**src/rtl/memory_arbiter_if.sv**
```systemverilog
// Bundles the per-CPU request/response vectors and the RAM-side bus.
// The arbiter uses the slave modport; the environment drives through master.
interface memory_arbiter_if #(
   parameter int CPUS   = 2,
   parameter int WORD_W = 32,
   parameter int ADDR_W = 32
);
   logic [CPUS-1:0]             iREN;
   logic [CPUS-1:0][ADDR_W-1:0] iaddr;
   logic [CPUS-1:0]             dREN;
   logic [CPUS-1:0]             dWEN;
   logic [CPUS-1:0][ADDR_W-1:0] daddr;
   logic [CPUS-1:0][WORD_W-1:0] dstore;
   logic [CPUS-1:0]             iwait;
   logic [CPUS-1:0][WORD_W-1:0] iload;
   logic [CPUS-1:0]             dwait;
   logic [CPUS-1:0][WORD_W-1:0] dload;
   logic                        ramREN;
   logic                        ramWEN;
   logic [ADDR_W-1:0]           ramaddr;
   logic [WORD_W-1:0]           ramstore;
   logic [WORD_W-1:0]           ramload;
   logic [1:0]                  ramstate;

   modport slave (
      input  iREN, iaddr, dREN, dWEN, daddr, dstore, ramload, ramstate,
      output iwait, iload, dwait, dload, ramREN, ramWEN, ramaddr, ramstore
   );

   modport master (
      output iREN, iaddr, dREN, dWEN, daddr, dstore, ramload, ramstate,
      input  iwait, iload, dwait, dload, ramREN, ramWEN, ramaddr, ramstore
   );
endinterface

```
**src/rtl/memory_arbiter.sv**
```systemverilog
// Registered round-robin arbiter between CPUS cache ports and one RAM port.
// Instruction and data traffic keep separate round-robin pointers; a
// saturating counter forces an instruction grant after STARVE_LIMIT data
// completions while instruction fetches wait. Withdrawing the granted
// request aborts the access without disturbing pointers or counter.

// Per-CPU response steering: a lane only sees RAM data and a low wait
// when it owns the live grant.
module memory_arbiter_lane #(
   parameter int WORD_W = 32
) (
   input  logic              i_sel_i,
   input  logic              i_sel_d,
   input  logic              i_ready,
   input  logic [WORD_W-1:0] i_ramload,
   output logic              o_iwait,
   output logic [WORD_W-1:0] o_iload,
   output logic              o_dwait,
   output logic [WORD_W-1:0] o_dload
);
   assign o_iwait = ~(i_sel_i & i_ready);
   assign o_dwait = ~(i_sel_d & i_ready);
   assign o_iload = i_sel_i ? i_ramload : '0;
   assign o_dload = i_sel_d ? i_ramload : '0;
endmodule

module memory_arbiter #(
   parameter int CPUS         = 2,
   parameter int WORD_W       = 32,
   parameter int ADDR_W       = 32,
   parameter int STARVE_LIMIT = 4
) (
   input logic             CLK,
   input logic             RST,
   memory_arbiter_if.slave bus
);
   localparam int IDX_W = (CPUS > 1) ? $clog2(CPUS) : 1;
   localparam int CNT_W = (STARVE_LIMIT > 0) ? $clog2(STARVE_LIMIT + 1) : 1;
   localparam logic [1:0] RAM_ACCESS = 2'd2;

   typedef enum logic {ST_IDLE, ST_GRANT} state_t;

   state_t           r_state,      w_state_nx;
   logic [IDX_W-1:0] r_g_idx,      w_g_idx_nx;
   logic             r_g_data,     w_g_data_nx;
   logic [IDX_W-1:0] r_i_ptr,      w_i_ptr_nx;
   logic [IDX_W-1:0] r_d_ptr,      w_d_ptr_nx;
   logic [CNT_W-1:0] r_starve_cnt, w_starve_cnt_nx;

   logic [CPUS-1:0]  w_dreq;
   logic             w_any_i;
   logic             w_any_d;
   logic             w_starved;
   logic             w_ready;
   logic             w_live;
   logic [IDX_W-1:0] w_i_pick;
   logic [IDX_W-1:0] w_d_pick;
   logic [IDX_W-1:0] w_g_inc;

   logic [CPUS-1:0]             w_sel_i;
   logic [CPUS-1:0]             w_sel_d;
   logic [CPUS-1:0]             w_iwait;
   logic [CPUS-1:0]             w_dwait;
   logic [CPUS-1:0][WORD_W-1:0] w_iload;
   logic [CPUS-1:0][WORD_W-1:0] w_dload;

   // First set request at or after ptr, wrapping at CPUS.
   function automatic logic [IDX_W-1:0] rr_pick(input logic [CPUS-1:0] req,
                                                input logic [IDX_W-1:0] ptr);
      logic [IDX_W:0]   sum;
      logic [IDX_W-1:0] idx;
      logic [IDX_W-1:0] pick;
      logic             found;
      pick  = '0;
      found = 1'b0;
      for (int off = 0; off < CPUS; off++) begin
         sum = {1'b0, ptr} + (IDX_W+1)'(off);
         if (sum >= (IDX_W+1)'(CPUS)) sum = sum - (IDX_W+1)'(CPUS);
         idx = sum[IDX_W-1:0];
         if (!found && req[idx]) begin
            pick  = idx;
            found = 1'b1;
         end
      end
      return pick;
   endfunction

   assign w_dreq    = bus.dREN | bus.dWEN;
   assign w_any_i   = |bus.iREN;
   assign w_any_d   = |w_dreq;
   assign w_starved = (r_starve_cnt == CNT_W'(STARVE_LIMIT));
   assign w_ready   = (bus.ramstate == RAM_ACCESS);
   assign w_i_pick  = rr_pick(bus.iREN, r_i_ptr);
   assign w_d_pick  = rr_pick(w_dreq, r_d_ptr);
   assign w_g_inc   = (r_g_idx == IDX_W'(CPUS - 1)) ? '0 : r_g_idx + 1'b1;

   // The grant stays live only while its owner keeps the request raised;
   // a dropped request is the abort condition.
   assign w_live = (r_state == ST_GRANT) &&
                   (r_g_data ? w_dreq[r_g_idx] : bus.iREN[r_g_idx]);

   // State and grant registers; reset forces IDLE so RAM enables drop at once.
   always_ff @(posedge CLK or posedge RST) begin
      if (RST) begin
         r_state      <= ST_IDLE;
         r_g_idx      <= '0;
         r_g_data     <= 1'b0;
         r_i_ptr      <= '0;
         r_d_ptr      <= '0;
         r_starve_cnt <= '0;
      end else begin
         r_state      <= w_state_nx;
         r_g_idx      <= w_g_idx_nx;
         r_g_data     <= w_g_data_nx;
         r_i_ptr      <= w_i_ptr_nx;
         r_d_ptr      <= w_d_ptr_nx;
         r_starve_cnt <= w_starve_cnt_nx;
      end
   end

   // Arbitrate in IDLE; in GRANT wait for ACCESS or abort on withdrawal.
   always_comb begin
      w_state_nx      = r_state;
      w_g_idx_nx      = r_g_idx;
      w_g_data_nx     = r_g_data;
      w_i_ptr_nx      = r_i_ptr;
      w_d_ptr_nx      = r_d_ptr;
      w_starve_cnt_nx = r_starve_cnt;
      case (r_state)
         ST_IDLE: begin
            if (w_starved && w_any_i) begin
               w_state_nx  = ST_GRANT;
               w_g_data_nx = 1'b0;
               w_g_idx_nx  = w_i_pick;
            end else if (w_any_d) begin
               w_state_nx  = ST_GRANT;
               w_g_data_nx = 1'b1;
               w_g_idx_nx  = w_d_pick;
            end else if (w_any_i) begin
               w_state_nx  = ST_GRANT;
               w_g_data_nx = 1'b0;
               w_g_idx_nx  = w_i_pick;
            end
         end
         ST_GRANT: begin
            if (!w_live) begin
               w_state_nx = ST_IDLE;
            end else if (w_ready) begin
               w_state_nx = ST_IDLE;
               if (r_g_data) begin
                  w_d_ptr_nx = w_g_inc;
                  if (!w_any_i)       w_starve_cnt_nx = '0;
                  else if (!w_starved) w_starve_cnt_nx = r_starve_cnt + 1'b1;
               end else begin
                  w_i_ptr_nx      = w_g_inc;
                  w_starve_cnt_nx = '0;
               end
            end
         end
      endcase
   end

   // RAM side driven purely from the grant registers and the owner's request.
   always_comb begin
      bus.ramREN   = 1'b0;
      bus.ramWEN   = 1'b0;
      bus.ramaddr  = '0;
      bus.ramstore = '0;
      if (w_live) begin
         if (r_g_data) begin
            bus.ramaddr = bus.daddr[r_g_idx];
            if (bus.dWEN[r_g_idx]) begin
               bus.ramWEN   = 1'b1;
               bus.ramstore = bus.dstore[r_g_idx];
            end else begin
               bus.ramREN = 1'b1;
            end
         end else begin
            bus.ramaddr = bus.iaddr[r_g_idx];
            bus.ramREN  = 1'b1;
         end
      end
   end

   for (genvar g = 0; g < CPUS; g++) begin : g_lane
      assign w_sel_i[g] = w_live & ~r_g_data & (r_g_idx == IDX_W'(g));
      assign w_sel_d[g] = w_live &  r_g_data & (r_g_idx == IDX_W'(g));
      memory_arbiter_lane #(.WORD_W(WORD_W)) u_lane (
         .i_sel_i   (w_sel_i[g]),
         .i_sel_d   (w_sel_d[g]),
         .i_ready   (w_ready),
         .i_ramload (bus.ramload),
         .o_iwait   (w_iwait[g]),
         .o_iload   (w_iload[g]),
         .o_dwait   (w_dwait[g]),
         .o_dload   (w_dload[g])
      );
   end

   assign bus.iwait = w_iwait;
   assign bus.dwait = w_dwait;
   assign bus.iload = w_iload;
   assign bus.dload = w_dload;
endmodule

```
**src/flat_wrapper.sv**
```systemverilog
// flat-port wrapper written by rule: the top's interface ports become plain ports
module memory_arbiter_flat 
#(
   parameter int CPUS         = 2,
   parameter int WORD_W       = 32,
   parameter int ADDR_W       = 32,
   parameter int STARVE_LIMIT = 4
)
  (CLK, RST, bus_iREN, bus_iaddr, bus_dREN, bus_dWEN, bus_daddr, bus_dstore, bus_ramload, bus_ramstate, bus_iwait, bus_iload, bus_dwait, bus_dload, bus_ramREN, bus_ramWEN, bus_ramaddr, bus_ramstore);
  memory_arbiter_if #(.CPUS(CPUS), .WORD_W(WORD_W), .ADDR_W(ADDR_W)) bus_i ();
  input logic CLK;
  input logic RST;
  input wire logic [$bits(bus_i.iREN)-1:0] bus_iREN;
  input wire logic [$bits(bus_i.iaddr)-1:0] bus_iaddr;
  input wire logic [$bits(bus_i.dREN)-1:0] bus_dREN;
  input wire logic [$bits(bus_i.dWEN)-1:0] bus_dWEN;
  input wire logic [$bits(bus_i.daddr)-1:0] bus_daddr;
  input wire logic [$bits(bus_i.dstore)-1:0] bus_dstore;
  input wire logic [$bits(bus_i.ramload)-1:0] bus_ramload;
  input wire logic [$bits(bus_i.ramstate)-1:0] bus_ramstate;
  output wire logic [$bits(bus_i.iwait)-1:0] bus_iwait;
  output wire logic [$bits(bus_i.iload)-1:0] bus_iload;
  output wire logic [$bits(bus_i.dwait)-1:0] bus_dwait;
  output wire logic [$bits(bus_i.dload)-1:0] bus_dload;
  output wire logic [$bits(bus_i.ramREN)-1:0] bus_ramREN;
  output wire logic [$bits(bus_i.ramWEN)-1:0] bus_ramWEN;
  output wire logic [$bits(bus_i.ramaddr)-1:0] bus_ramaddr;
  output wire logic [$bits(bus_i.ramstore)-1:0] bus_ramstore;
  assign bus_i.iREN = bus_iREN;
  assign bus_i.iaddr = bus_iaddr;
  assign bus_i.dREN = bus_dREN;
  assign bus_i.dWEN = bus_dWEN;
  assign bus_i.daddr = bus_daddr;
  assign bus_i.dstore = bus_dstore;
  assign bus_i.ramload = bus_ramload;
  assign bus_i.ramstate = bus_ramstate;
  assign bus_iwait = bus_i.iwait;
  assign bus_iload = bus_i.iload;
  assign bus_dwait = bus_i.dwait;
  assign bus_dload = bus_i.dload;
  assign bus_ramREN = bus_i.ramREN;
  assign bus_ramWEN = bus_i.ramWEN;
  assign bus_ramaddr = bus_i.ramaddr;
  assign bus_ramstore = bus_i.ramstore;
  memory_arbiter #(.CPUS(CPUS), .WORD_W(WORD_W), .ADDR_W(ADDR_W), .STARVE_LIMIT(STARVE_LIMIT)) u_core (.CLK(CLK), .RST(RST), .bus(bus_i));
endmodule
```
**config.mk**
```make
export PLATFORM = ihp-sg13g2
export DESIGN_NAME = memory_arbiter_flat
export DESIGN_NICKNAME = d
export VERILOG_FILES = /design/src/rtl/memory_arbiter_if.sv /design/src/rtl/memory_arbiter.sv /design/src/flat_wrapper.sv
export SDC_FILE = /design/constraint.sdc
export NUM_CORES = 1
export LEC_CHECK = 0
export ABC_AREA = 0
export BUFFER_PORTS_ARGS = -buffer_cell sg13g2_buf_1
export CAP_MARGIN = 15
export CORE_UTILIZATION = 35
export DETAILED_ROUTE_END_ITERATION = 12
export PLACE_DENSITY = 0.92
export SLEW_MARGIN = 15
export SYNTH_ARGS = -nofsm -noshare
export SYNTH_HDL_FRONTEND = slang
export SYNTH_SLANG_ARGS = --single-unit
export TNS_END_PERCENT = 50
```
**constraint.sdc**
```tcl
create_clock -name CLK -period 1.18 [get_ports CLK]
set_input_delay 0.118 -clock CLK [delete_from_list [all_inputs] [get_ports CLK]]
set_output_delay 0.118 -clock CLK [all_outputs]
set_load 0.1 [all_outputs]
```
==> results.txt, run 1 <==
status: finished, violations left
violated checks: setup timing
RSZ-0062 raised after global routing: true
fin worst setup slack: -0.322 ns
Slew @ Worst Pin: 0.322 ns
post-DP HPWL: 30400 um
# Taps: 0
final cycle utilization of the critical path: 127%
worst rel slew slack: 87.1%
Rows: 31
Setup Viol. Count Final: 201
clk_skew: 0.00337 ns
RePlAce Congestion: 0.638
DR vias: 6902
CTS tree: done
setup TNS: -34.71 ns
largest net degree at the start of global routing: 9
fraction of layout cells with a size suffix above 1: 37.2%
Switch Pwr: 8.73 mW
Worst EP required: 1.06 ns
Max Clk Rate: 0.666 GHz
# Max-Cap Violations: 0
critical path class: register to output port
Post-layout nets: 1223
Die Wd: 155 um
post-synthesis sequential area ratio: 7.75%
Yosys reg bits: 8
Hold Crit Class: input pin to register
antenna-violating nets left: 0
Starting Density: 36.1%
Placed Area: 11600 um^2
num ports: 432
Comb pwr share: 94.6%
Clock Power Share: 1.2%
initial antenna violation count: 0
endpoints failing hold: 0
post-route cell area: 13200 um^2
first-pass GRT wire length: 55100 um
global route total overflow: 0
area delta synth->final: 161%
hold_ws: 0.266 ns
Seq pwr share: 4.3%
Port Buf Inserts: 431
DRC violations left: 0
vias in the first global route: 5801
routed vias/inst: 6.99
Synth Cell Area: 5060 um^2
Avg WL per Cell: 44.7 um
GRT Total Usage: 21.7%
Distinct cells, synth: 30
Skew-Pair Late Insertion Delay: 0.17 ns
CTS buffer count: 3
power per cell area: 1120 nW/um^2
Setup crit end kind: output port
CTS Root Buffer Type: buf_4
total wire length: 44100 um
Core Area: 14000 um^2
Final Core Density: 94.2%
crit-path max FO: 8
drt pass-1 iters: 5
synth warn: 1
worst vdd ir: 21300 uV
clk sinks: 8
syn nets: 716
fin crit period: 1.50 ns
chip height: 155 um
Post-Syn Instances: 482
Slew Limit Fails: 0
DRT iter0 DRCs: 1008
Worst-path clk slew: 0.04 ns
kind of start point of the critical path: register
hold_buf cts: 0
top_reg_cell synth: dfrbpq_1
max-fanout violation count: 0
Clock Path Buffers: 2
antenna cell count: 0
leak pwr: 318 nW
Pint: 6.05 mW
die area: 24100 um^2
Sw Share: 59.0%
Arr. time, crit path: 1.38 ns
Final Power: 14.8 mW
H-tree levels: 1
Mean Syn Cell Area: 10.5 um^2
[synthesized netlist by cell type (3+ instances only)]
cell type | number | area share (%)
and2_1 | 193 | 35
buf_1 | 9 | 1.3
inv_1 | 9 | 0.97
nand2b_1 | 5 | 0.90
a21oi_1 | 72 | 13
and4_1 | 3 | 0.86
buf_2 | 17 | 3.0
nor3_1 | 4 | 0.72
mux2_1 | 3 | 1.1
a22oi_1 | 34 | 7.3
nand3_1 | 4 | 0.72
buf_8 | 23 | 11
dfrbpq_1 | 8 | 7.7
nand2_1 | 5 | 0.72
o21ai_1 | 39 | 7.0
or2_1 | 3 | 0.54
nor2_1 | 34 | 4.9
[cells in the final DEF, fill, tap and decap left out, types with 4 or more instances in the layout]
| master | count |
|---|---|
| buf_4 | 14 |
| and2_2 | 25 |
| buf_1 | 267 |
| a21oi_1 | 66 |
| buf_16 | 18 |
| nand2_2 | 4 |
| buf_8 | 234 |
| dfrbpq_1 | 5 |
| a22oi_1 | 34 |
| nand3_1 | 4 |
| o21ai_1 | 39 |
| nor2_2 | 34 |
| nand2b_1 | 5 |
| buf_2 | 22 |
| inv_1 | 9 |
| and2_1 | 168 |
| a21oi_2 | 6 |
[power groups by stage]
stage | Sequential, mW | Clock [mW] | Combinational, mW
after floorplan | 0.562 | 0 | 7.52
final | 0.629 | 0.170 | 14.0
after CTS | 0.610 | 0.154 | 13.1
after global placement | 0.589 | 0 | 11.6
after detailed placement | 0.599 | 0 | 11.9
after global routing | 0.637 | 0.178 | 14.2
[final cells by class]
| type | count | area [um^2] |
|---|---|---|
| Inverter | 10 | 59.9 |
| Timing Repair Buffer | 552 | 8630 |
| Clock buffer | 3 | 43.5 |
| Fill cell | 256 | 815 |
| Sequential cell | 8 | 397 |
| Multi-Input combinational cell | 414 | 4060 |
[path summary, 6_finish.rpt]
| path | cells after the start | to | slack, ns | from |
|---|---|---|---|---|
| setup / recovery | 7 | bus_ramaddr[23] | -0.32 | u_core.r_g_data |
| hold / removal | 4 | u_core.r_i_ptr | 0.27 | bus_ramstate[1] |
| setup reg to reg | 9 | u_core.r_starve_cnt[0] | -0.10 | u_core.r_state |
| hold reg to reg | 2 | u_core.r_i_ptr | 0.32 | u_core.r_i_ptr |
| max in group asynchronous | 2 | u_core.r_starve_cnt[0] | 0.78 | RST |
| min in group asynchronous | 2 | u_core.r_state | 0.38 | RST |
[worst max-delay path, cell delays in order, from the launching register on]
cell and delay, ns:
dfrbpq_2 0.22, nand3b_1 0.20, nor2_2 0.16, buf_8 0.13
buf_16 0.08, a22oi_1 0.12, o21ai_1 0.13, buf_8 0.16
[logic make-up (layout without fill, tap and decap cells)]
kind of cell,after synthesis,in the layout,share of synthesized area [%]
AO/OA/AOI/OAI,147,147,27.7
buffers and inverters,60,565,16.5
flip-flops,8,8,7.75
AND/OR/NAND/NOR,264,264,46.9
multiplexers,3,3,1.08
[sequential cells by signal, indices dropped and copies added (netlist names)]
| name | cells |
|---|---|
| u_core.r_g_idx | 1 |
| u_core.r_starve_cnt | 3 |
| u_core.r_d_ptr | 1 |
| u_core.r_i_ptr | 1 |
| u_core.r_g_data | 1 |
| u_core.r_state | 1 |
[through the flow]
step | setup WS [ns] | std cells
2_1_floorplan | -0.293 | 482
3_3_place_gp | -0.00239 | 948
3_5_place_dp | -0.100 | 949
4_1_cts | -0.155 | 981
5_1_grt | -0.343 | 987
6_report | -0.322 | 987
[layer usage]
metal   up-vias  track usage (%)  wire, um
Metal5        -                0       157
Metal3      925             30.5     18300
Metal4       34             5.90      7610
Metal1     2625                -         -
Metal2     3318             53.9     18100
[what timing repair did]
item / 4_1_cts / 5_1_grt
hold endpoints to repair: 0 / 0
pin swaps: 27 / 12
endpoints found under the setup margin: 196 / 201
gates resized for setup: 141 / 41
setup buffers: 29 / 10
(Power assumes the default switching activity.)
==> run 2: changes to the inputs <==
- CORE_UTILIZATION: 35 -> 34
- GPL_ROUTABILITY_DRIVEN: not set -> 0
- PLACE_DENSITY: 0.92 -> 0.93
- SYNTH_HIERARCHICAL: not set -> 1
==> run 2 against run 1 <==
Net effect: area after synthesis shrank 7.5%; synthesized cell count down 3.1%; the flow now stops in global routing.
==> results.txt, run 2 <==
top cell type's share of synthesized area: 31.0% (-3.6 points)
Starting Density: 35.4% (-0.75 points)
Rows: 30 (-3.2%)
Placed Area: 11500 um^2 (-0.78%)
status: did not finish
largest cells by area after synthesis: and2_1 (31%), nand2_1 (11%), dfrbpq_1 (8.4%), buf_8 (8.1%), a22oi_1 (7.7%)
post-DP HPWL: 32600 um (+7.2%)
dpl ws: -0.0863 ns (+0.0140 ns)
CTS buffer count: 3 (unchanged)
post-GRT worst EP: bus_ramaddr[26]
most frequent cells after synthesis: and2_1 (160), nand2_1 (71), nor2_1 (38)
syn nets: 701 (-2.1%)
CTS Root Buffer Type: buf_4
Synth Cell Area: 4680 um^2 (-7.5%)
Yosys reg bits: 8 (unchanged)
stage reached: global routing
hold_buf cts: 0 (unchanged)
synth warn: 6 (+5)
Distinct cells, synth: 26 (-13%)
post-synth top area cell: and2_1
error message: [ERROR DPL-0038] Utilization greater than 100%, impossible to legalize
top_reg_cell synth: dfrbpq_1
Inst Count DP: 949 (unchanged)
Post-Syn Instances: 467 (-3.1%)
H-tree levels: 1 (unchanged)
Worst EP Category: output port
Clock Path Buffers: 2 (unchanged)
Die Wd: 152 um (-1.9%)
num ports: 432 (unchanged)
largest net degree at the start of global routing: 9
clk sinks: 8 (unchanged)
top-count cell post-synth: and2_1
chip height: 152 um (-1.9%)
Port Buf Inserts: 431 (unchanged)
post-synthesis sequential area ratio: 8.38% (+0.63 points)
Mean Syn Cell Area: 10.0 um^2 (-4.6%)
## run 2: cells by family after synthesis
group	count (synthesis)	share of synthesized area [%]
buf+inv	48	13.0
compound gates	84	17.7
mux	2	1.20
flops	8	8.38
simple gates	325	59.8
## run 2: metrics by stage
step | TNS (ns) | utilization (%) | hold slack [ns]
after floorplan | -19.54 | - | 0.280
after global placement | 0 | 87.1 | 0.301
after detailed placement | -1.48 | 87.1 | 0.335
after CTS | -12.33 | 98.1 | 0.305
## run 2: timing repair
| action | 4_1_cts |
|---|---|
| endpoints found under the hold margin | 0 |
| setup endpoints to repair | 192 |
| gates resized for setup | 163 |
| setup buffers | 31 |
| pin swaps | 48 |
==> run 3: changes to the inputs <==
- PLACE_DENSITY: 0.93 -> not set
- PLACE_DENSITY_LB_ADDON: not set -> 0.15
==> run 3 against run 2 <==
Net effect: the run again fails in global routing; synthesized cell count stayed put; area after synthesis stayed put.
==> results.txt, run 3 <==
post-synthesis sequential area ratio: 8.38% (unchanged)
post-synth top area cell: and2_1
top-count cell post-synth: and2_1
Worst EP Category: output port
top cell type's share of synthesized area: 31.0% (unchanged)
Placed Area: 11500 um^2 (-0.16%)
Mean Syn Cell Area: 10.0 um^2 (unchanged)
post-GRT worst EP: bus_ramaddr[18]
num ports: 432 (unchanged)
largest cells by area after synthesis: and2_1 (31%), nand2_1 (11%), dfrbpq_1 (8.4%), buf_8 (8.1%), a22oi_1 (7.7%)
Starting Density: 35.4% (unchanged)
Clock Path Buffers: 2 (unchanged)
Synth Cell Area: 4680 um^2 (unchanged)
post-DP HPWL: 30000 um (-7.8%)
synth warn: 6 (unchanged)
clk sinks: 8 (unchanged)
Port Buf Inserts: 431 (unchanged)
stage reached: global routing
error message: [ERROR DPL-0038] Utilization greater than 100%, impossible to legalize
Die Wd: 152 um (unchanged)
Rows: 30 (unchanged)
Post-Syn Instances: 467 (unchanged)
CTS Root Buffer Type: buf_4
status: did not finish
CTS buffer count: 3 (unchanged)
top_reg_cell synth: dfrbpq_1
Distinct cells, synth: 26 (unchanged)
largest net degree at the start of global routing: 9
most frequent cells after synthesis: and2_1 (160), nand2_1 (71), nor2_1 (38)
syn nets: 701 (unchanged)
hold_buf cts: 0 (unchanged)
chip height: 152 um (unchanged)
Yosys reg bits: 8 (unchanged)
H-tree levels: 1 (unchanged)
run 3: cell counts after synthesis:
No cell type changed its count.
run 3: repair_timing:
action | 4_1_cts
setup endpoints to repair | 191
resized for setup | 151
pin swaps | 58
setup buffers | 32
run 3: per-stage QoR:
step / utilization [%] / worst slack (ns) / hold WS (ns) / TNS (ns) / std cells
CTS: 98.1 / -0.130 / 0.268 / -10.94 / 972
detailed placement: 86.9 / -0.0582 / 0.329 / -0.482 / 936
floorplan: - / -0.255 / 0.280 / -19.54 / 467
global placement: 86.9 / -0.00690 / 0.299 / -0.00690 / 936
run 3: cells by family after synthesis:
group / share of synthesized area [%]
and+or+nand+nor: 59.8
buffers and inverters: 13.0
muxes: 1.20
DFF: 8.38
AOI/OAI and AO/OA: 17.7
